### config.mk
export PLATFORM = asap7
export DESIGN_NAME = wb_fifo_slave_flat
export DESIGN_NICKNAME = d
export VERILOG_FILES = /design/src/rtl/wb_fifo_slave_if.sv /design/src/rtl/wb_fifo_slave.sv /design/src/flat_wrapper.sv
export SDC_FILE = /design/constraint.sdc
export NUM_CORES = 1
export LEC_CHECK = 0
export BUFFER_PORTS_ARGS = -buffer_cell BUFx2_ASAP7_75t_R
export CAP_MARGIN = 20
export CORE_MARGIN = 1
export CORE_UTILIZATION = 45
export CORNER = WC
export CTS_BUF_LIST = BUFx4_ASAP7_75t_R
export CTS_CLUSTER_DIAMETER = 25
export DETAILED_ROUTE_END_ITERATION = 7
export RECOVER_POWER = 50
export SYNTH_ARGS = -nofsm -noshare
export SYNTH_HDL_FRONTEND = slang
export SYNTH_SLANG_ARGS = --single-unit
### constraint.sdc
# times in ps, capacitances in fF
create_clock -name wb_clk -period 1660 [get_ports wb_clk]
set_input_delay 249 -clock wb_clk [delete_from_list [all_inputs] [get_ports wb_clk]]
set_output_delay 249 -clock wb_clk [all_outputs]
set_load 2 [all_outputs]
### src/rtl/wb_fifo_slave_if.sv
// Wishbone B3 slave-side bus bundle for wb_fifo_slave.
// Carries the request signals from the master and the termination and read
// data back. Clock and reset stay as plain ports on the slave.
interface wb_fifo_slave_if #(
  parameter int dw = 32,
  parameter int aw = 32
);
  logic [aw-1:0] adr_i;
  logic [dw-1:0] dat_i;
  logic [3:0]    sel_i;
  logic          we_i;
  logic          cyc_i;
  logic          stb_i;
  logic [2:0]    cti_i;
  logic [1:0]    bte_i;
  logic [dw-1:0] dat_o;
  logic          ack_o;
  logic          err_o;
  logic          rty_o;

  modport slave (
    input  adr_i, dat_i, sel_i, we_i, cyc_i, stb_i, cti_i, bte_i,
    output dat_o, ack_o, err_o, rty_o
  );

  modport master (
    output adr_i, dat_i, sel_i, we_i, cyc_i, stb_i, cti_i, bte_i,
    input  dat_o, ack_o, err_o, rty_o
  );
endinterface

### src/rtl/wb_fifo_slave.sv
// Wishbone B3 slave exposing a sample FIFO behind a DATA register, plus
// STATUS and CTRL registers. Writes to DATA push, reads pop. Incrementing
// bursts (cti=010) on DATA are acked every cycle while stb is held.
// Optional feature macro: WB_FIFO_SLAVE_IRQ_EN enables the threshold /
// sticky-flag level interrupt and the CTRL irq_en/thresh fields.
module wb_fifo_slave #(
  parameter int dw    = 32,
  parameter int aw    = 32,
  parameter int DEPTH = 16,
  parameter int AW_F  = 4
) (
  input  logic           wb_clk,
  input  logic           wb_rst,
  wb_fifo_slave_if.slave wb_s,
  output logic [AW_F:0]  fifo_count,
  output logic           irq
);

  typedef enum logic [1:0] {
    IDLE  = 2'd0,
    RESP  = 2'd1,
    BURST = 2'd2
  } state_t;

  localparam logic [2:0]      CTI_INCR = 3'b010;
  localparam logic [AW_F:0]   FULL_CNT = (AW_F + 1)'(DEPTH);
  localparam logic [AW_F:0]   CNT_ONE  = 1;
  localparam logic [AW_F-1:0] PTR_ONE  = 1;

  state_t          state_q, state_d;
  logic [AW_F-1:0] wr_ptr_q, wr_ptr_d;
  logic [AW_F-1:0] rd_ptr_q, rd_ptr_d;
  logic [AW_F:0]   count_q, count_d;
  logic            ovf_q, ovf_d;
  logic            unf_q, unf_d;
  logic [dw-1:0]   mem [DEPTH];

  logic            fifo_empty, fifo_full, active;
  logic [1:0]      reg_sel;
  logic            ack, err, rty;
  logic            push, pop, flush;
  logic            set_ovf, set_unf, clr_ovf, clr_unf, ctrl_we;
  logic [dw-1:0]   status_word, ctrl_word, rdata;
  logic            unused_bus;

  assign reg_sel     = wb_s.adr_i[3:2];
  assign fifo_empty  = (count_q == '0);
  assign fifo_full   = (count_q == FULL_CNT);
  assign status_word = {12'd0, unf_q, ovf_q, fifo_full, fifo_empty, 16'(count_q)};
  assign unused_bus  = ^{wb_s.adr_i[aw-1:4], wb_s.adr_i[1:0], wb_s.bte_i};

  // Bus FSM and register decode: terminations are driven only in RESP/BURST,
  // and every side-effect strobe is qualified by the termination it rides on.
  always_comb begin
    state_d = state_q;
    active  = 1'b0;
    ack     = 1'b0;
    err     = 1'b0;
    rty     = 1'b0;
    rdata   = '0;
    push    = 1'b0;
    pop     = 1'b0;
    flush   = 1'b0;
    set_ovf = 1'b0;
    set_unf = 1'b0;
    clr_ovf = 1'b0;
    clr_unf = 1'b0;
    ctrl_we = 1'b0;
    case (state_q)
      IDLE: begin
        if (wb_s.cyc_i && wb_s.stb_i) state_d = RESP;
      end
      RESP, BURST: begin
        // Any non-continuing outcome (classic beat, cti=111, error, retry,
        // stb or cyc dropped) returns to IDLE.
        state_d = IDLE;
        active  = wb_s.cyc_i && wb_s.stb_i;
      end
      default: state_d = IDLE;
    endcase

    if (active) begin
      case (reg_sel)
        2'd0: begin
          if (wb_s.we_i) begin
            if (wb_s.sel_i != 4'hF) begin
              err = 1'b1;
            end else if (fifo_full) begin
              rty     = 1'b1;
              set_ovf = 1'b1;
            end else begin
              ack  = 1'b1;
              push = 1'b1;
            end
          end else begin
            ack = 1'b1;
            if (fifo_empty) begin
              set_unf = 1'b1;
            end else begin
              pop   = 1'b1;
              rdata = mem[rd_ptr_q];
            end
          end
        end
        2'd1: begin
          ack = 1'b1;
          if (wb_s.we_i) begin
            clr_ovf = wb_s.dat_i[18];
            clr_unf = wb_s.dat_i[19];
          end else begin
            rdata = status_word;
          end
        end
        2'd2: begin
          ack = 1'b1;
          if (wb_s.we_i) begin
            ctrl_we = 1'b1;
            flush   = wb_s.dat_i[0];
          end else begin
            rdata = ctrl_word;
          end
        end
        default: err = 1'b1;
      endcase
      if (ack && (reg_sel == 2'd0) && (wb_s.cti_i == CTI_INCR)) state_d = BURST;
    end
  end

  assign wb_s.ack_o = ack;
  assign wb_s.err_o = err;
  assign wb_s.rty_o = rty;
  assign wb_s.dat_o = rdata;
  assign fifo_count = count_q;

  // FIFO pointer/occupancy and sticky-flag next state; flush overrides push/pop.
  always_comb begin
    wr_ptr_d = wr_ptr_q;
    rd_ptr_d = rd_ptr_q;
    count_d  = count_q;
    if (flush) begin
      wr_ptr_d = '0;
      rd_ptr_d = '0;
      count_d  = '0;
    end else begin
      if (push) begin
        wr_ptr_d = wr_ptr_q + PTR_ONE;
        count_d  = count_q + CNT_ONE;
      end
      if (pop) begin
        rd_ptr_d = rd_ptr_q + PTR_ONE;
        count_d  = count_q - CNT_ONE;
      end
    end
    ovf_d = set_ovf | (ovf_q & ~clr_ovf);
    unf_d = set_unf | (unf_q & ~clr_unf);
  end

  // Control state register with asynchronous clear.
  always_ff @(posedge wb_clk or posedge wb_rst) begin
    if (wb_rst) begin
      state_q  <= IDLE;
      wr_ptr_q <= '0;
      rd_ptr_q <= '0;
      count_q  <= '0;
      ovf_q    <= 1'b0;
      unf_q    <= 1'b0;
    end else begin
      state_q  <= state_d;
      wr_ptr_q <= wr_ptr_d;
      rd_ptr_q <= rd_ptr_d;
      count_q  <= count_d;
      ovf_q    <= ovf_d;
      unf_q    <= unf_d;
    end
  end

  // Sample storage; contents need no reset since occupancy gates every read.
  always_ff @(posedge wb_clk) begin
    if (push) mem[wr_ptr_q] <= wb_s.dat_i;
  end

`ifdef WB_FIFO_SLAVE_IRQ_EN
  logic        irq_en_q, irq_en_d;
  logic [15:0] thresh_q, thresh_d;
  logic        irq_q, irq_d;

  assign ctrl_word = {thresh_q, 14'd0, irq_en_q, 1'b0};
  assign irq       = irq_q;

  // CTRL field update and registered interrupt condition.
  always_comb begin
    irq_en_d = irq_en_q;
    thresh_d = thresh_q;
    if (ctrl_we) begin
      irq_en_d = wb_s.dat_i[1];
      thresh_d = wb_s.dat_i[31:16];
    end
    irq_d = irq_en_q & ((16'(count_q) >= thresh_q) | ovf_q | unf_q);
  end

  // Interrupt and CTRL registers with asynchronous clear.
  always_ff @(posedge wb_clk or posedge wb_rst) begin
    if (wb_rst) begin
      irq_en_q <= 1'b0;
      thresh_q <= '0;
      irq_q    <= 1'b0;
    end else begin
      irq_en_q <= irq_en_d;
      thresh_q <= thresh_d;
      irq_q    <= irq_d;
    end
  end
`else
  logic unused_ctrl;

  assign ctrl_word   = '0;
  assign irq         = 1'b0;
  assign unused_ctrl = ctrl_we;
`endif

endmodule

### src/flat_wrapper.sv
// flat-port wrapper written by rule: the top's interface ports become plain ports
module wb_fifo_slave_flat 
#(
  parameter int dw    = 32,
  parameter int aw    = 32,
  parameter int DEPTH = 16,
  parameter int AW_F  = 4
)
  (wb_clk, wb_rst, fifo_count, irq, wb_s_adr_i, wb_s_dat_i, wb_s_sel_i, wb_s_we_i, wb_s_cyc_i, wb_s_stb_i, wb_s_cti_i, wb_s_bte_i, wb_s_dat_o, wb_s_ack_o, wb_s_err_o, wb_s_rty_o);
  wb_fifo_slave_if #(.dw(dw), .aw(aw)) wb_s_i ();
  input  logic wb_clk;
  input  logic wb_rst;
  output logic [AW_F:0] fifo_count;
  output logic irq;
  input wire logic [$bits(wb_s_i.adr_i)-1:0] wb_s_adr_i;
  input wire logic [$bits(wb_s_i.dat_i)-1:0] wb_s_dat_i;
  input wire logic [$bits(wb_s_i.sel_i)-1:0] wb_s_sel_i;
  input wire logic [$bits(wb_s_i.we_i)-1:0] wb_s_we_i;
  input wire logic [$bits(wb_s_i.cyc_i)-1:0] wb_s_cyc_i;
  input wire logic [$bits(wb_s_i.stb_i)-1:0] wb_s_stb_i;
  input wire logic [$bits(wb_s_i.cti_i)-1:0] wb_s_cti_i;
  input wire logic [$bits(wb_s_i.bte_i)-1:0] wb_s_bte_i;
  output wire logic [$bits(wb_s_i.dat_o)-1:0] wb_s_dat_o;
  output wire logic [$bits(wb_s_i.ack_o)-1:0] wb_s_ack_o;
  output wire logic [$bits(wb_s_i.err_o)-1:0] wb_s_err_o;
  output wire logic [$bits(wb_s_i.rty_o)-1:0] wb_s_rty_o;
  assign wb_s_i.adr_i = wb_s_adr_i;
  assign wb_s_i.dat_i = wb_s_dat_i;
  assign wb_s_i.sel_i = wb_s_sel_i;
  assign wb_s_i.we_i = wb_s_we_i;
  assign wb_s_i.cyc_i = wb_s_cyc_i;
  assign wb_s_i.stb_i = wb_s_stb_i;
  assign wb_s_i.cti_i = wb_s_cti_i;
  assign wb_s_i.bte_i = wb_s_bte_i;
  assign wb_s_dat_o = wb_s_i.dat_o;
  assign wb_s_ack_o = wb_s_i.ack_o;
  assign wb_s_err_o = wb_s_i.err_o;
  assign wb_s_rty_o = wb_s_i.rty_o;
  wb_fifo_slave #(.dw(dw), .aw(aw), .DEPTH(DEPTH), .AW_F(AW_F)) u_core (.wb_clk(wb_clk), .wb_rst(wb_rst), .wb_s(wb_s_i), .fifo_count(fifo_count), .irq(irq));
endmodule
-- Word-level counts from Yosys, hierarchy flattened
Memories as Yosys holds them, arrays and structs flattened.
Index checks and enable logic that the tools add are counted.
- register bits after elaboration: 17
- latch bits: 0
- memory bits (writable): 512
- ROM bits: 0
- bits of input ports: 78
- output and inout port bits: 41
- logic and storage cells: 89
- memories kept: 1
- add/subtract/negate cells: 4
- multiply operators: 0
- divide/modulo/power cells: 0
- order comparisons: 0
- equal/unequal tests: 7
- shift operators: 0
- multiplexer cells: 54
- bitwise gates (word level): 6
- reductions and logical operators: 11
- memory list (name ; depth ; bits a word ; rd ports ; clocked after memory_dff ; write ports ; RTL line ; RTL):
    u_core.mem ; 16 ; 32 ; 1 ; 0 ; 1 ; wb_fifo_slave.sv:36 ; logic [dw-1:0] mem [DEPTH];
- operators by type and width (kind ; number):
    $mux 32 ; 3
    $pmux 32 s2 ; 1
    $mux 1 ; 36
    $mux 20 ; 1
    $mux 4 ; 4
    $mux 5 ; 3
    $add 4x1->4 const B ; 2
    $mux 2 ; 4
    $add 5x1->5 const B ; 1
    $eq 5x5->1 const B ; 1
    $logic_not 5->1 ; 1
    $sub 5x1->5 const B ; 1
    $eq 2x1->1 const B ; 2
    $eq 2x2->1 const B ; 2
    $logic_not 2->1 ; 2
    $ne 4x4->1 const B ; 1
    $pmux 1 s2 ; 2
    $reduce_bool 2->1 ; 2
    $reduce_or 2->1 ; 2
    $eq 3x2->1 const B ; 1
    $logic_and 1x1->1 ; 3
    $reduce_bool 3->1 ; 1
    $and 1x1->1 ; 2
    $not 1->1 ; 2
    $or 1x1->1 ; 2

-- Logic depth before layout (Yosys ltp)
Gate-level depths: netlist of the first run.
- word-level depth: 10
- mapped depth: 10
- depth with buffers taken out: 7

-- Worst setup path after synthesis of the first run
Ideal clock, no wire load.
- kind: input to output
- start point: in wb_s_we_i
- end point: out wb_s_dat_o[10]
- data arrival time: 538.5 ps
- data required time: 1411.0 ps
- setup slack: 872.5 ps
- stages: 7
- path buffers: 3
- cells stage by stage: OR3x1 > OR4x1 > BUFx3 > INVx1 > BUFx3 > BUFx2 > OA21x2
- longest elaborated chain between the ends: 3
- ends and longest elaborated chain (element ; RTL line ; RTL):
    start: declaration ; flat_wrapper.sv:18 ; input wire logic [$bits(wb_s_i.we_i)-1:0] wb_s_we_i;
    $mux 32 ; wb_fifo_slave.sv:85 ; if (wb_s.we_i) begin
    $pmux 32 s2 ; wb_fifo_slave.sv:83 ; case (reg_sel)
    $mux 32 ; wb_fifo_slave.sv:82 ; if (active) begin
    end: declaration ; flat_wrapper.sv:23 ; output wire logic [$bits(wb_s_i.dat_o)-1:0] wb_s_dat_o;
No other way between the ends.

-- Worst setup path after layout of the first run
- start point: reg u_core.rd_ptr_q[0]
- end point: out wb_s_dat_o[30]
- longest elaborated chain between the ends: 5
- ends and longest elaborated chain (element ; RTL line ; RTL):
    start: declaration ; wb_fifo_slave.sv:32 ; logic [AW_F-1:0] rd_ptr_q, rd_ptr_d;
    start signal: assignment ; wb_fifo_slave.sv:170 ; rd_ptr_q <= rd_ptr_d;
    $mem_v2 16x32 ; n/a ;
    $mux 32 ; wb_fifo_slave.sv:97 ; if (fifo_empty) begin
    $mux 32 ; wb_fifo_slave.sv:85 ;
    $pmux 32 s2 ; wb_fifo_slave.sv:83 ;
    $mux 32 ; wb_fifo_slave.sv:82 ;
No other way between the ends.

==> results of run 1 <==
[routing by layer]
layer / vias to the layer above / wire (um) / global-route usage, %
M2: 14300 / 3330 / 23.9
M3: 1304 / 4050 / 21.2
M6: 0 / 0 / 0
M5: 2 / 200 / 2.00
M7: - / 0 / 0
M4: 194 / 676 / 2.34
M1: 9606 / - / -
[cell type report]
type                       instances  area [um^2]
tie                               18        0.787
sequential                       529          156
clock buffer                     138         14.1
inverter                         280         12.3
timing repair buffer             119         9.27
clock inverter                    23         1.40
tap                              266         7.76
multi-input combinational       1841          179
fill                            4051          441
[layout by cell type, fill, tap and decap left out, types with 4 or more instances in the layout]
cell type	count
OA33x2_ASAP7_75t_R	18
AND4x1_ASAP7_75t_R	6
BUFx6f_ASAP7_75t_R	4
BUFx2_ASAP7_75t_R	104
INVx1_ASAP7_75t_R	275
OA211x2_ASAP7_75t_R	257
AO22x1_ASAP7_75t_R	6
OA21x2_ASAP7_75t_R	496
OR2x2_ASAP7_75t_R	4
DFFHQNx1_ASAP7_75t_R	512
BUFx5_ASAP7_75t_R	5
INVx2_ASAP7_75t_R	23
OR5x1_ASAP7_75t_R	16
OR4x1_ASAP7_75t_R	6
DFFASRHQNx1_ASAP7_75t_R	17
OR3x1_ASAP7_75t_R	97
BUFx3_ASAP7_75t_R	6
BUFx4_ASAP7_75t_R	138
NOR2x1_ASAP7_75t_R	12
AND3x1_ASAP7_75t_R	88
INVx3_ASAP7_75t_R	4
AO21x1_ASAP7_75t_R	44
TIEHIx1_ASAP7_75t_R	17
OAI21x1_ASAP7_75t_R	4
NAND2x1_ASAP7_75t_R	746
XNOR2x2_ASAP7_75t_R	5
AND2x2_ASAP7_75t_R	18
[cell usage after synthesis (12+ instances only)]
library cell / number / share of area, %
BUFx12f_ASAP7_75t_R: 15 / 1.1
BUFx2_ASAP7_75t_R: 142 / 2.8
BUFx6f_ASAP7_75t_R: 32 / 1.3
OA21x2_ASAP7_75t_R: 496 / 14
BUFx3_ASAP7_75t_R: 63 / 1.5
INVx1_ASAP7_75t_R: 279 / 3.3
AND3x1_ASAP7_75t_R: 88 / 2.1
DFFHQNx1_ASAP7_75t_R: 512 / 40
OA211x2_ASAP7_75t_R: 257 / 8.0
AO21x1_ASAP7_75t_R: 44 / 1.0
DFFASRHQNx1_ASAP7_75t_R: 17 / 1.7
OR5x1_ASAP7_75t_R: 16 / 0.50
OA33x2_ASAP7_75t_R: 18 / 0.70
AND2x2_ASAP7_75t_R: 18 / 0.42
NOR2x1_ASAP7_75t_R: 12 / 0.28
OR3x1_ASAP7_75t_R: 97 / 2.3
NAND2x1_ASAP7_75t_R: 746 / 17
[sequential cells by signal, summed over array words and instances, names as in the netlist]
register and count:
u_core.fifo_count 5, u_core.mem 512, u_core.ovf_q 1, u_core.rd_ptr_q 4, u_core.state_q 2, u_core.unf_q 1
u_core.wr_ptr_q 4
[logic make-up (layout without fill, tap and decap cells)]
logic type	after synthesis	in the layout	synth area share, %
other cells	2	18	0.0234
flops	529	529	41.7
fa+ha+maj	2	2	0.109
buf+inv	542	560	10.2
simple gates	999	999	23.7
compound gates	834	834	24.0
xor+xnor	6	6	0.258
[path summary, 6_finish.rpt]
path / slack, ps / depth (start not counted) / endpoint / from
max: 437 / 9 / wb_s_dat_o[30] / u_core.rd_ptr_q[0]
min reg2reg: 83 / 1 / u_core.unf_q / u_core.unf_q
min in group asynchronous: 150 / 2 / u_core.state_q[1] / wb_rst
min: 83 / 1 / u_core.unf_q / u_core.unf_q
max reg2reg: 937 / 5 / u_core.mem[4][15] / u_core.fifo_count[1]
max in group asynchronous: 1455 / 2 / u_core.rd_ptr_q[3] / wb_rst
[power groups by stage]
stage                     registers, uW  logic [uW]  clock network (uW)
after floorplan                     310        82.8                   0
after global placement              311        90.6                   0
after detailed placement            311        90.8                   0
after CTS                           300        90.9                 229
after global routing                300        95.5                 241
final                               300        91.3                 227
[per-stage QoR]
stage                     setup WS [ps]  power [uW]  std cells
after floorplan                     872         393       2930
after global placement              652         401       3053
after detailed placement            649         401       3053
after CTS                           480         621       3214
after global routing                399         637       3214
final                               437         619       3214
==> summary.txt, run 1 <==
share of final-layout standard cells stronger than drive strength 1: 36.9%
sequential fraction of the synthesis area: 41.7%
count of yosys warnings during synthesis: 1
share of power burned in the clock network: 36.7%
Placement Cell Area: 366 um^2
overflow left after global routing: 0
routed via count divided by cell count: 7.90
Net Sw Frac: 26.2%
number of hold violations in the final report: 0
Fin Setup TNS: 0 ps
maximum cell stage delay along the critical path: 131 ps
class of the tightest hold or removal check: reg -> reg
type of the setup path with the least slack: reg -> out
synthesis-to-finish area growth: 2.06%
Post-synth top flop: DFFHQNx1_ASAP7_75t_R
number of CTS-inserted buffers: 95
Worst EP arrival: 974 ps
core region area: 822 um^2
I/O Buffers: 85
number of distinct library cell variants in the gate-level netlist after synthesis: 40
number of levels the H-tree was split into: 3
cell occurring most often along the worst timing path: BUFx6f_ASAP7_75t_R
tightest slew margin relative to the limit: -85.7%
Peak Freq: 0.817 GHz
number of I/O pins: 119
FF+latch count, synth: 529
Net count, final: 2964
number of buffers inserted to repair setup after CTS: 0
Final Wtd Congestion: 0.534
aggregate routed wire length: 8250 um
Net Sw Power: 162 uW
buffers plus inverters on the worst setup path: 4
largest fanout of any net on the critical path: 99
die footprint: 948 um^2
number of standard-cell rows in the floorplan: 106
static leakage power: 5.08 uW
status: finished, violations left
Worst-Margin Slew: 594 ps
HPWL after detailed placement: 4370 um
hold slack final: 83.2 ps
CP Data Required Time: 1411 ps
via count of the first global-routing pass: 22.8k
slowest stage cell on the critical path: BUFx6f_ASAP7_75t_R
failing checks: slew limit
Clock Latency Late Sink: 163 ps
Longest Clk Path Bufs: 3
starting density of the core: 45.4%
share of the clock period used by the worst path after layout: 73.7%
Reg power frac: 48.6%
Cell Int Power: 452 uW
time the worst path needs with I/O delays and setup: 1223 ps
critical path's top delay family: buffers and inverters
cts repair resizes: 0
hold buffers post-CTS: 0
summed instance area of the synthesized netlist: 373 um^2
die outline height: 30.8 um
CTS sink cnt: 529
critical path launch point type: register
Syn Inst Count: 2914
clock tree from TritonCTS: done
Antenna Nets Post-Route: 0
cell area power density: 1620 nW/um^2
number of max-slew violations in the final report: 741
aggregate global-route resource usage: 10.2%
worst IR drop on VDD: 0.521 mV
detailed-route wire length per cell: 2.57 um
routed via count: 25.4k
maximum number of pins on one net before global-route repair: 104
unrepaired setup endpoints after global routing: false
Clk Tree Root Cell: BUFx4_ASAP7_75t_R
share of the core filled with cells: 46.3%
Starting DRT DRC Count: 493
final setup violating endpoints: 0
element type at the critical path end: output pin
diode count: 0
clock input transition at the sequential cells of the worst setup and hold paths: 27 ps
Async SR Flop Fraction: 3.21%
horizontal die dimension: 30.8 um
first-pass iteration count of the detailed router: 4
Max Clock Skew: 12.7 ps
proportion of power drawn by combinational gates: 14.8%
global-route wire length before repair: 12400 um
design area: 381 um^2
max-cap violations: 0
worst path cell trace: BUFx3 -> BUFx6f -> BUFx6f -> NAND2x1 -> OA211x2 -> OR3x1 -> AND3x1 -> OA21x2 -> BUFx2
DRC violations left: 0
mean instance size in the synthesized netlist: 0.128 um^2
Power figures use the tool's default switching activity.
==> run 2: changes to the inputs <==
clock period = 1230 ps   (was 1660 ps; I/O delays follow)
==> summary.txt, run 2 (synthesized netlist as in run 1, its figures left out) <==
first-pass iteration count of the detailed router: 4
Reg2Reg Launch Point: u_core.fifo_count[1]
die footprint: 948 um^2
aggregate global-route resource usage: 10.1%
failing checks: slew limit
diode count: 0
clock tree from TritonCTS: done
starting density of the core: 45.4%
status: finished, violations left
overflow left after global routing: 0
number of I/O pins: 119
Hold Path Cell Cnt: 2
share of the clock period used by the worst path after layout: 83.7%
core region area: 822 um^2
Power, Total: 839 uW
routed via count: 25.2k
number of flip-flops under the largest register name: 512
worst path cell trace: BUFx6f -> BUFx6f -> NAND2x1 -> OA211x2 -> OR3x1 -> AND3x1 -> OA21x2 -> BUFx2
tightest slew margin relative to the limit: -80.5%
unrepaired setup endpoints after global routing: false
die outline height: 30.8 um
most flop-heavy register: u_core.mem
type of the setup path with the least slack: reg -> out
Net Sw Power: 219 uW
Peak Freq: 0.971 GHz
share of final-layout standard cells stronger than drive strength 1: 37.1%
Worst-Margin Slew: 578 ps
hold slack final: 44.4 ps
class of the tightest hold or removal check: in -> reg
routed via count divided by cell count: 7.83
number of buffers inserted to repair setup after CTS: 0
Cell Int Power: 615 uW
element type at the critical path end: output pin
Starting DRT DRC Count: 547
synthesis-to-finish area growth: 2.30%
global-route wire length before repair: 12300 um
Worst EP arrival: 845 ps
cell area power density: 2200 nW/um^2
Longest Clk Path Bufs: 3
number of levels the H-tree was split into: 3
CTS sink cnt: 529
cts repair resizes: 0
largest fanout of any net on the critical path: 90
horizontal die dimension: 30.8 um
Fin Setup TNS: 0 ps
Antenna Nets Post-Route: 0
share of power burned in the clock network: 37.2%
number of standard-cell rows in the floorplan: 106
Clk Tree Root Cell: BUFx4_ASAP7_75t_R
Clock Latency Late Sink: 162 ps
hold buffers post-CTS: 0
Final Wtd Congestion: 0.556
final setup violating endpoints: 0
Max Clock Skew: 13.2 ps
I/O Buffers: 85
number of hold violations in the final report: 0
time the worst path needs with I/O delays and setup: 1030 ps
via count of the first global-routing pass: 22.6k
proportion of power drawn by combinational gates: 14.4%
maximum number of pins on one net before global-route repair: 99
Net count, final: 2972
reg-to-reg endpoint: u_core.fifo_count[3]
aggregate routed wire length: 8170 um
static leakage power: 5.10 uW
start point of the worst hold path: wb_s_cti_i[1]
maximum cell stage delay along the critical path: 137 ps
reg-to-reg setup timing slack: 484 ps
layout filler cell count: 4153
Reg power frac: 48.4%
number of max-slew violations in the final report: 765
cell occurring most often along the worst timing path: BUFx6f_ASAP7_75t_R
slowest stage cell on the critical path: DFFASRHQNx1_ASAP7_75t_R
clock input transition at the sequential cells of the worst setup and hold paths: 28 ps
HPWL after detailed placement: 4470 um
FF-to-FF path depth: 8
critical path launch point type: register
worst IR drop on VDD: 0.896 mV
most common cell after layout, fill and taps aside: NAND2x1_ASAP7_75t_R
max-cap violations: 0
number of CTS-inserted buffers: 96
CP Data Required Time: 1046 ps
DRC violations left: 0
detailed-route wire length per cell: 2.53 um
Net Sw Frac: 26.1%
top library cells by usage in the layout, fill and taps aside: NAND2x1_ASAP7_75t_R, DFFHQNx1_ASAP7_75t_R, OA21x2_ASAP7_75t_R
Hold Crit Endpoint: u_core.state_q[1]
[run 2: cell type report]
class | count | area (um^2) | area share [%]
sequential | 529 | 156 | 40.8
clock buffer | 143 | 14.6 | 3.82
clock inverter | 19 | 1.30 | 0.340
inverter | 280 | 12.4 | 3.24
timing repair buffer | 126 | 9.77 | 2.56
tap | 266 | 7.76 | 2.03
tie | 18 | 0.787 | 0.206
multi-input combinational | 1841 | 179 | 47.0
[run 2: power by group through the flow]
stage	clock network (uW)	registers [uW]	logic [uW]
2_1_floorplan	0	418	111
3_3_place_gp	0	420	121
3_5_place_dp	0	420	121
4_1_cts	316	406	121
5_1_grt	333	406	127
6_report	312	406	121
[run 2: worst max-delay path by stage]
| stage | startpoint | to | slack [ps] |
|---|---|---|---|
| floorplan | wb_s_we_i | wb_s_dat_o[10] | 571 |
| global placement | wb_s_we_i | wb_s_dat_o[5] | 355 |
| detailed placement | wb_s_we_i | wb_s_dat_o[5] | 359 |
| CTS | u_core.rd_ptr_q[1] | wb_s_dat_o[0] | 192 |
| global route | u_core.rd_ptr_q[1] | wb_s_dat_o[0] | 157 |
| finish | u_core.rd_ptr_q[0] | wb_s_dat_o[31] | 200 |
[run 2: through the flow]
step	setup WS, ps	std cells	utilization (%)	instance area [um^2]
5_1_grt	157	3222	46.4	382
6_report	200	3222	46.4	382
3_5_place_dp	359	3060	44.6	367
3_3_place_gp	355	3060	44.6	367
4_1_cts	192	3222	46.5	383
2_1_floorplan	571	2930	-	374
[run 2: layer usage]
layer / track usage, % / vias up / share of wire, % / routed length, um
M7: 0 / - / 0 / 0
M6: 0 / 0 / 0.012 / 1
M5: 2.13 / 4 / 2.8 / 227
M4: 2.32 / 196 / 8.1 / 660
M3: 20.6 / 1217 / 48 / 3910
M2: 24.3 / 14200 / 41 / 3360
M1: - / 9622 / - / -
[run 2: critical path, delay by kind of cell (launching register included)]
family | cells | cell delay [ps]
AO/OA/AOI/OAI | 2 | 102
buffers and inverters | 3 | 250
flip-flops | 1 | 137
AND/OR/NAND/NOR | 3 | 104
